==> config.mk <==
export PLATFORM = asap7
export DESIGN_NAME = exec_seq_ctrl
export DESIGN_NICKNAME = d
export VERILOG_FILES = /design/src/rtl/exec_seq_ctrl.sv
export SDC_FILE = /design/constraint.sdc
export NUM_CORES = 1
export LEC_CHECK = 0
export BUFFER_PORTS_ARGS = -buffer_cell BUFx2_ASAP7_75t_R
export CAP_MARGIN = 5
export CORE_MARGIN = 2.5
export CORE_UTILIZATION = 30
export CORNER = TC
export CTS_BUF_LIST = BUFx16f_ASAP7_75t_R
export CTS_CLUSTER_DIAMETER = 40
export DETAILED_ROUTE_END_ITERATION = 7
export RECOVER_POWER = 25
export SKIP_CTS_REPAIR_TIMING = 1
export SLEW_MARGIN = 15
export SYNTH_ARGS = -nofsm -noshare
export SYNTH_HDL_FRONTEND = slang
export SYNTH_SLANG_ARGS = --single-unit
==> constraint.sdc <==
# times in ps, capacitances in fF
create_clock -name clk -period 590 [get_ports clk]
set_input_delay 177 -clock clk [delete_from_list [all_inputs] [get_ports clk]]
set_output_delay 177 -clock clk [all_outputs]
set_load 1 [all_outputs]
==> src/rtl/exec_seq_ctrl.sv <==
`default_nettype none
// ============================================================================
// Module      : exec_seq_ctrl
// Description : PDP-8 execution sequencer. Owns the PC, stalls the decoder
//               and runs the memory read/write handshake per instruction.
// Revision    : 1.0 - initial release
// ============================================================================
module exec_seq_ctrl #(
    parameter int                    ADDR_WIDTH    = 12,
    parameter int                    DATA_WIDTH    = 12,
    parameter logic [ADDR_WIDTH-1:0] START_ADDRESS = 12'h080,
    parameter int                    MEM_TIMEOUT   = 15
) (
    input  logic                  clk,
    input  logic                  reset_n,
    input  logic                  instr_valid,
    input  logic [2:0]            instr_op,
    input  logic [ADDR_WIDTH-1:0] eff_addr,
    input  logic                  skip_in,
    input  logic [DATA_WIDTH-1:0] ac_in,
    input  logic                  mem_ack,
    input  logic [DATA_WIDTH-1:0] mem_rdata,
    output logic                  stall,
    output logic [ADDR_WIDTH-1:0] PC_value,
    output logic                  mem_req,
    output logic                  mem_we,
    output logic [ADDR_WIDTH-1:0] mem_addr,
    output logic [DATA_WIDTH-1:0] mem_wdata,
    output logic                  opnd_valid,
    output logic [DATA_WIDTH-1:0] opnd,
    output logic                  ac_clr,
    output logic                  timeout_err
);

    localparam logic [1:0] c_st_idle = 2'd0;
    localparam logic [1:0] c_st_rd   = 2'd1;
    localparam logic [1:0] c_st_wr   = 2'd2;
    localparam logic [1:0] c_st_upd  = 2'd3;

    localparam logic [2:0] c_op_and = 3'd0;
    localparam logic [2:0] c_op_tad = 3'd1;
    localparam logic [2:0] c_op_isz = 3'd2;
    localparam logic [2:0] c_op_dca = 3'd3;
    localparam logic [2:0] c_op_jms = 3'd4;
    localparam logic [2:0] c_op_jmp = 3'd5;
    localparam logic [2:0] c_op_iot = 3'd6;
    localparam logic [2:0] c_op_opr = 3'd7;

    localparam logic [ADDR_WIDTH-1:0] c_pc_one   = ADDR_WIDTH'(1);
    localparam logic [ADDR_WIDTH-1:0] c_pc_two   = ADDR_WIDTH'(2);
    localparam logic [DATA_WIDTH-1:0] c_data_one = DATA_WIDTH'(1);
    localparam logic [7:0]            c_wait_last = 8'(MEM_TIMEOUT - 1);

    logic [1:0]            r_state;
    logic [2:0]            r_op;
    logic [ADDR_WIDTH-1:0] r_eff_addr;
    logic                  r_skip;
    logic                  r_zero;
    logic [7:0]            r_wait_cnt;
    logic                  r_stall;
    logic [ADDR_WIDTH-1:0] r_pc;
    logic                  r_mem_req;
    logic                  r_mem_we;
    logic [ADDR_WIDTH-1:0] r_mem_addr;
    logic [DATA_WIDTH-1:0] r_mem_wdata;
    logic                  r_opnd_valid;
    logic [DATA_WIDTH-1:0] r_opnd;
    logic                  r_ac_clr;
    logic                  r_timeout_err;

    logic [ADDR_WIDTH-1:0] w_pc_inc1;
    logic [ADDR_WIDTH-1:0] w_pc_inc2;
    logic                  w_timeout;

    assign w_pc_inc1 = r_pc + c_pc_one;
    assign w_pc_inc2 = r_pc + c_pc_two;
    // ack has priority: timeout only fires on a cycle the request is still unanswered
    assign w_timeout = r_mem_req && !mem_ack && (r_wait_cnt == c_wait_last);

    always_ff @(posedge clk) begin
        if (!reset_n) begin
            r_state       <= c_st_idle;
            r_op          <= 3'd0;
            r_eff_addr    <= '0;
            r_skip        <= 1'b0;
            r_zero        <= 1'b0;
            r_wait_cnt    <= 8'd0;
            r_stall       <= 1'b0;
            r_pc          <= START_ADDRESS;
            r_mem_req     <= 1'b0;
            r_mem_we      <= 1'b0;
            r_mem_addr    <= '0;
            r_mem_wdata   <= '0;
            r_opnd_valid  <= 1'b0;
            r_opnd        <= '0;
            r_ac_clr      <= 1'b0;
            r_timeout_err <= 1'b0;
        end else begin
            r_opnd_valid <= 1'b0;
            r_ac_clr     <= 1'b0;
            case (r_state)
                c_st_idle: begin
                    if (instr_valid && !r_stall) begin
                        r_op       <= instr_op;
                        r_eff_addr <= eff_addr;
                        r_skip     <= skip_in;
                        r_stall    <= 1'b1;
                        r_wait_cnt <= 8'd0;
                        case (instr_op)
                            c_op_and, c_op_tad, c_op_isz: begin
                                r_mem_req  <= 1'b1;
                                r_mem_we   <= 1'b0;
                                r_mem_addr <= eff_addr;
                                r_state    <= c_st_rd;
                            end
                            c_op_dca, c_op_jms: begin
                                r_mem_req   <= 1'b1;
                                r_mem_we    <= 1'b1;
                                r_mem_addr  <= eff_addr;
                                r_mem_wdata <= (instr_op == c_op_dca) ? ac_in
                                                                      : DATA_WIDTH'(w_pc_inc1);
                                r_state     <= c_st_wr;
                            end
                            default: r_state <= c_st_upd;
                        endcase
                    end
                end
                c_st_rd: begin
                    if (mem_ack) begin
                        r_mem_req <= 1'b0;
                        if (r_op == c_op_isz) begin
                            // request drops for one cycle before the write-back is issued
                            r_mem_we    <= 1'b1;
                            r_mem_wdata <= mem_rdata + c_data_one;
                            r_zero      <= &mem_rdata;
                            r_wait_cnt  <= 8'd0;
                            r_state     <= c_st_wr;
                        end else begin
                            r_opnd       <= mem_rdata;
                            r_opnd_valid <= 1'b1;
                            r_pc         <= w_pc_inc1;
                            r_stall      <= 1'b0;
                            r_state      <= c_st_idle;
                        end
                    end else if (w_timeout) begin
                        r_mem_req     <= 1'b0;
                        r_timeout_err <= 1'b1;
                        r_pc          <= w_pc_inc1;
                        r_stall       <= 1'b0;
                        r_state       <= c_st_idle;
                    end else begin
                        r_wait_cnt <= r_wait_cnt + 8'd1;
                    end
                end
                c_st_wr: begin
                    if (!r_mem_req) begin
                        r_mem_req <= 1'b1;
                    end else if (mem_ack) begin
                        r_mem_req <= 1'b0;
                        r_mem_we  <= 1'b0;
                        r_stall   <= 1'b0;
                        r_state   <= c_st_idle;
                        case (r_op)
                            c_op_isz: r_pc <= r_zero ? w_pc_inc2 : w_pc_inc1;
                            c_op_jms: r_pc <= r_eff_addr + c_pc_one;
                            default: begin
                                r_pc     <= w_pc_inc1;
                                r_ac_clr <= 1'b1;
                            end
                        endcase
                    end else if (w_timeout) begin
                        r_mem_req     <= 1'b0;
                        r_mem_we      <= 1'b0;
                        r_timeout_err <= 1'b1;
                        r_pc          <= w_pc_inc1;
                        r_stall       <= 1'b0;
                        r_state       <= c_st_idle;
                    end else begin
                        r_wait_cnt <= r_wait_cnt + 8'd1;
                    end
                end
                default: begin
                    r_stall <= 1'b0;
                    r_state <= c_st_idle;
                    case (r_op)
                        c_op_jmp: r_pc <= r_eff_addr;
                        c_op_opr: r_pc <= r_skip ? w_pc_inc2 : w_pc_inc1;
                        c_op_iot: r_pc <= w_pc_inc1;
                        default:  r_pc <= w_pc_inc1;
                    endcase
                end
            endcase
        end
    end

    assign stall       = r_stall;
    assign PC_value    = r_pc;
    assign mem_req     = r_mem_req;
    assign mem_we      = r_mem_we;
    assign mem_addr    = r_mem_addr;
    assign mem_wdata   = r_mem_wdata;
    assign opnd_valid  = r_opnd_valid;
    assign opnd        = r_opnd;
    assign ac_clr      = r_ac_clr;
    assign timeout_err = r_timeout_err;

endmodule
`default_nettype wire
==> results.md <==
- Row count: 60
- IO Pins: 98
- Avg Cell Area, Syn: roughly 0.12 um^2
- Count of final hold-check violations: 0
- Clock-pin transition on the worst setup and hold timing paths: 11 ps
- Number of violations reported at the end of detailed-routing iteration 0: 250
- Critical path origin: r_state[0]$_SDFFE_PN0P_
- TritonCTS clock tree: done
- Syn_nets: just over 700
- Final Critical Period: 441.1 ps
- Number of cells in the design after placement: 850
- CTS Sinks: 81
- Number of buffers added on ports: 97
- Max-slew violation count: 0
- Setup TNS after final layout: 0 ps
- P_leak: 0.08376 uW
- Sort of element at the end of the critical path: flop
- Maximum buffer depth of the clock tree: 2
- Distinct cells, synth: 37
- Ranking of synthesized cells by instance count: DFFHQNx1 (81), INVx1 (79), OA211x2 (64), AO21x1 (60), NAND2x1 (51)
- Skew-Pair Late Insertion Delay: 50 ps
- Layout overhead on the synthesized area: 12.65%
- Leading post-synthesis cells by cell area: DFFHQNx1 (29%), OA211x2 (9.2%), AO21x1 (6.5%)
- Critical path endpoint: mem_wdata[1]$_SDFFE_PN0P_
- Register bit count reported by yosys: 81
- Largest net degree at the start of global routing: 52
- Highest ir drop seen on vdd: ~2.7 mV
- Area share of and/or/nand/nor cells after synthesis: around a quarter
- Chip height: 21.44 um
- Combined area of all synthesized cells: around 81 um^2
- Setup CP Type: reg2reg
- Area fraction in compound gates after synthesis: 31.50%
- Final nets: 785
- Top FF cell, synth: DFFHQNx1
- Detailed-route vias per instance: 7.869
- CTS root buffer: BUFx16f
- RSZ-0062 raised after global routing: no
- H-Tree Depth: 3
- Via count of the first global-routing pass: 5975
- Post-detailed-route wirelength per cell: 2.788 um
- Flop2flop setup slack: 149 ps
- Power per Cell Area: 10060 nW/um^2
- Warning count from the yosys run: 1
- Required time of the critical path: 632 ps
- XOR/XNOR Fraction of Synth Area: 6.602%
- Detailed-placement wirelength estimate: 1872 um
- Num CTS Buffers: 9
- Area inside the core boundary: approximately 270 um^2
- Die area: approximately 460 um^2
- Capture instance of the worst register-to-register path: mem_wdata[1]$_SDFFE_PN0P_
- Count of non-filler cells in the finished layout: 865
- Worst hold path cell count: 1
- Antenna cell count: 0
- # setup viols final: 0
- Total routing usage reported by global routing: 6.131%
- Outcome: finished clean
- Transition time at the pin with the least slew margin: 204.7 ps
- DRT Wirelength: 2412 um
- Post-route antenna net violation count: 0
- Critical Path Source Type: flop
- Worst EP arrival: 483 ps
- Cell with the most instances after synthesis: DFFHQNx1
- Tightest slew margin relative to the limit: a little over a third
- Reg2Reg Launch Point: r_state[0]$_SDFFE_PN0P_
- Maximum frequency from static timing analysis: 2267 MHz
- Proportion of layout cells with a drive suffix above 1: 40.54%
- Die extent in x: 21.44 um
- Area after DPL: 87.98 um^2
- Maximum fanout count along the critical path: 21
- Wire length of the first global-routing pass: around 3500 um
- Global-route congestion overflow total: 0
- Number of vias after detailed routing: 6807
- Largest family of logic cells by synthesized area: compound AO/OA/AOI/OAI gates
- Effective utilization at floorplan: 30.58%
- Drc violations: 0
- Max-capacitance violation count: 0
- Arithmetic-cell share of the synthesized area counting full adders, half adders and majority gates: 0%
- Portion of the post-synthesis area used by sequential elements: 29.14%
- Router iterations before antenna repair: 4
- Final weighted congestion in routability-driven placement: about 0.6
- Cell type with the largest total area after synthesis: DFFHQNx1
- Tcrit/Tclk final: between 70% and 80%
- Synth top area share: 29.14%
- Worst min-delay path class: reg2reg
- Post-route standard cell area excluding fillers: 91.30 um^2
- Number of cells on the worst reg-to-reg path: 6
- Ys async rst share: 0%
- Worst Clk Skew: 5.190 ps
- Number of standard cells after synthesis: 679
area by class of cell:
class / instances / area, um^2
Clock buffer: 9 / 2.887
Inverter: 79 / 3.455
Multi-Input combinational cell: 470 / 50.07
Clock inverter: 6 / 0.4520
Fill cell: 1301 / 173.8
Sequential cell: 81 / 23.62
Timing Repair Buffer: 100 / 7.319
Tap cell: 120 / 3.499
worst min path at each step:
stage / to / start / slack, ps
detailed placement: mem_we$_SDFFE_PN0P_ / mem_we$_SDFFE_PN0P_ / 59
global placement: mem_we$_SDFFE_PN0P_ / mem_we$_SDFFE_PN0P_ / 59
CTS: mem_we$_SDFFE_PN0P_ / mem_we$_SDFFE_PN0P_ / 59
global route: mem_we$_SDFFE_PN0P_ / mem_we$_SDFFE_PN0P_ / 60
floorplan: mem_we$_SDFFE_PN0P_ / mem_we$_SDFFE_PN0P_ / 55
finish: mem_we$_SDFFE_PN0P_ / mem_we$_SDFFE_PN0P_ / 59
kinds of logic (layout without fill, tap and decap cells):
family                 count (synthesis)  after routing
AND/OR/NAND/NOR                      210            210
buffers and inverters                128            194
AO/OA/AOI/OAI                        227            227
flip-flops                            81             81
XOR/XNOR                              33             33
flip-flops by register name (all words and copies together) (netlist names):
register     count
r_op             3
mem_req          1
ac_clr           1
mem_wdata       12
timeout_err      1
stall            1
r_skip           1
r_wait_cnt       8
PC_value        12
r_state          2
r_zero           1
opnd_valid       1
mem_addr        12
r_eff_addr      12
mem_we           1
opnd            12
metal layers:
metal	wire, um	track usage, %
M2	923	13.89
M3	1090	11.61
M4	280	2.434
M5	118	2.011
M6	0	0
M7	0	0
critical path, stage by stage, from the launching register on:
cell and delay (ps):
DFFHQNx1 96, INVx1 63, AND2x2 67, OA21x2 39
OR3x1 81, OR3x1 48, OA211x2 36
layout by cell type (no fill, tap or decap), types with 2 or more instances in the layout:
cell type | synthesis | final
OR5x1 | 5 | 5
BUFx2 | 38 | 98
OA211x2 | 64 | 64
AND2x2 | 44 | 44
INVx2 | 0 | 2
OAI22x1 | 6 | 6
INVx1 | 79 | 80
OR2x2 | 10 | 10
AOI22x1 | 2 | 2
OR4x1 | 10 | 10
OAI21x1 | 12 | 12
AO21x1 | 60 | 60
AO221x1 | 18 | 18
AO32x1 | 18 | 18
DFFHQNx1 | 81 | 81
BUFx16f | 0 | 9
BUFx3 | 7 | 2
AO22x1 | 2 | 2
AND3x1 | 26 | 26
NOR2x1 | 8 | 8
AND4x1 | 11 | 11
AOI21x1 | 2 | 2
NAND2x1 | 51 | 51
OR3x1 | 40 | 40
OA21x2 | 35 | 35
XOR2x2 | 9 | 9
XNOR2x1 | 4 | 4
NOR3x1 | 5 | 5
XNOR2x2 | 20 | 20
metrics by stage:
stage                     total power (uW)  setup WS (ps)  utilization [%]  hold slack [ps]
after floorplan                      661.7          191.1                -            55.20
after global placement               740.5          132.2            33.19            58.57
after detailed placement             740.4          130.6            33.19            59.10
after CTS                            920.5          153.2            34.45            59.20
after global routing                 950.4          134.9            34.44            60.00
final                                918.4          148.9            34.44            58.78
power breakdown:
part | switching [uW] | internal [uW] | total, uW | leakage, uW
logic | 224 | 218 | 442 | 0.0606
registers | 54.1 | 241 | 295 | 0.0181
clock network | 72.9 | 109 | 182 | 0.00509
total | 351 | 567 | 918 | 0.0838
Note: power is estimated with default switching activity, not from simulation.
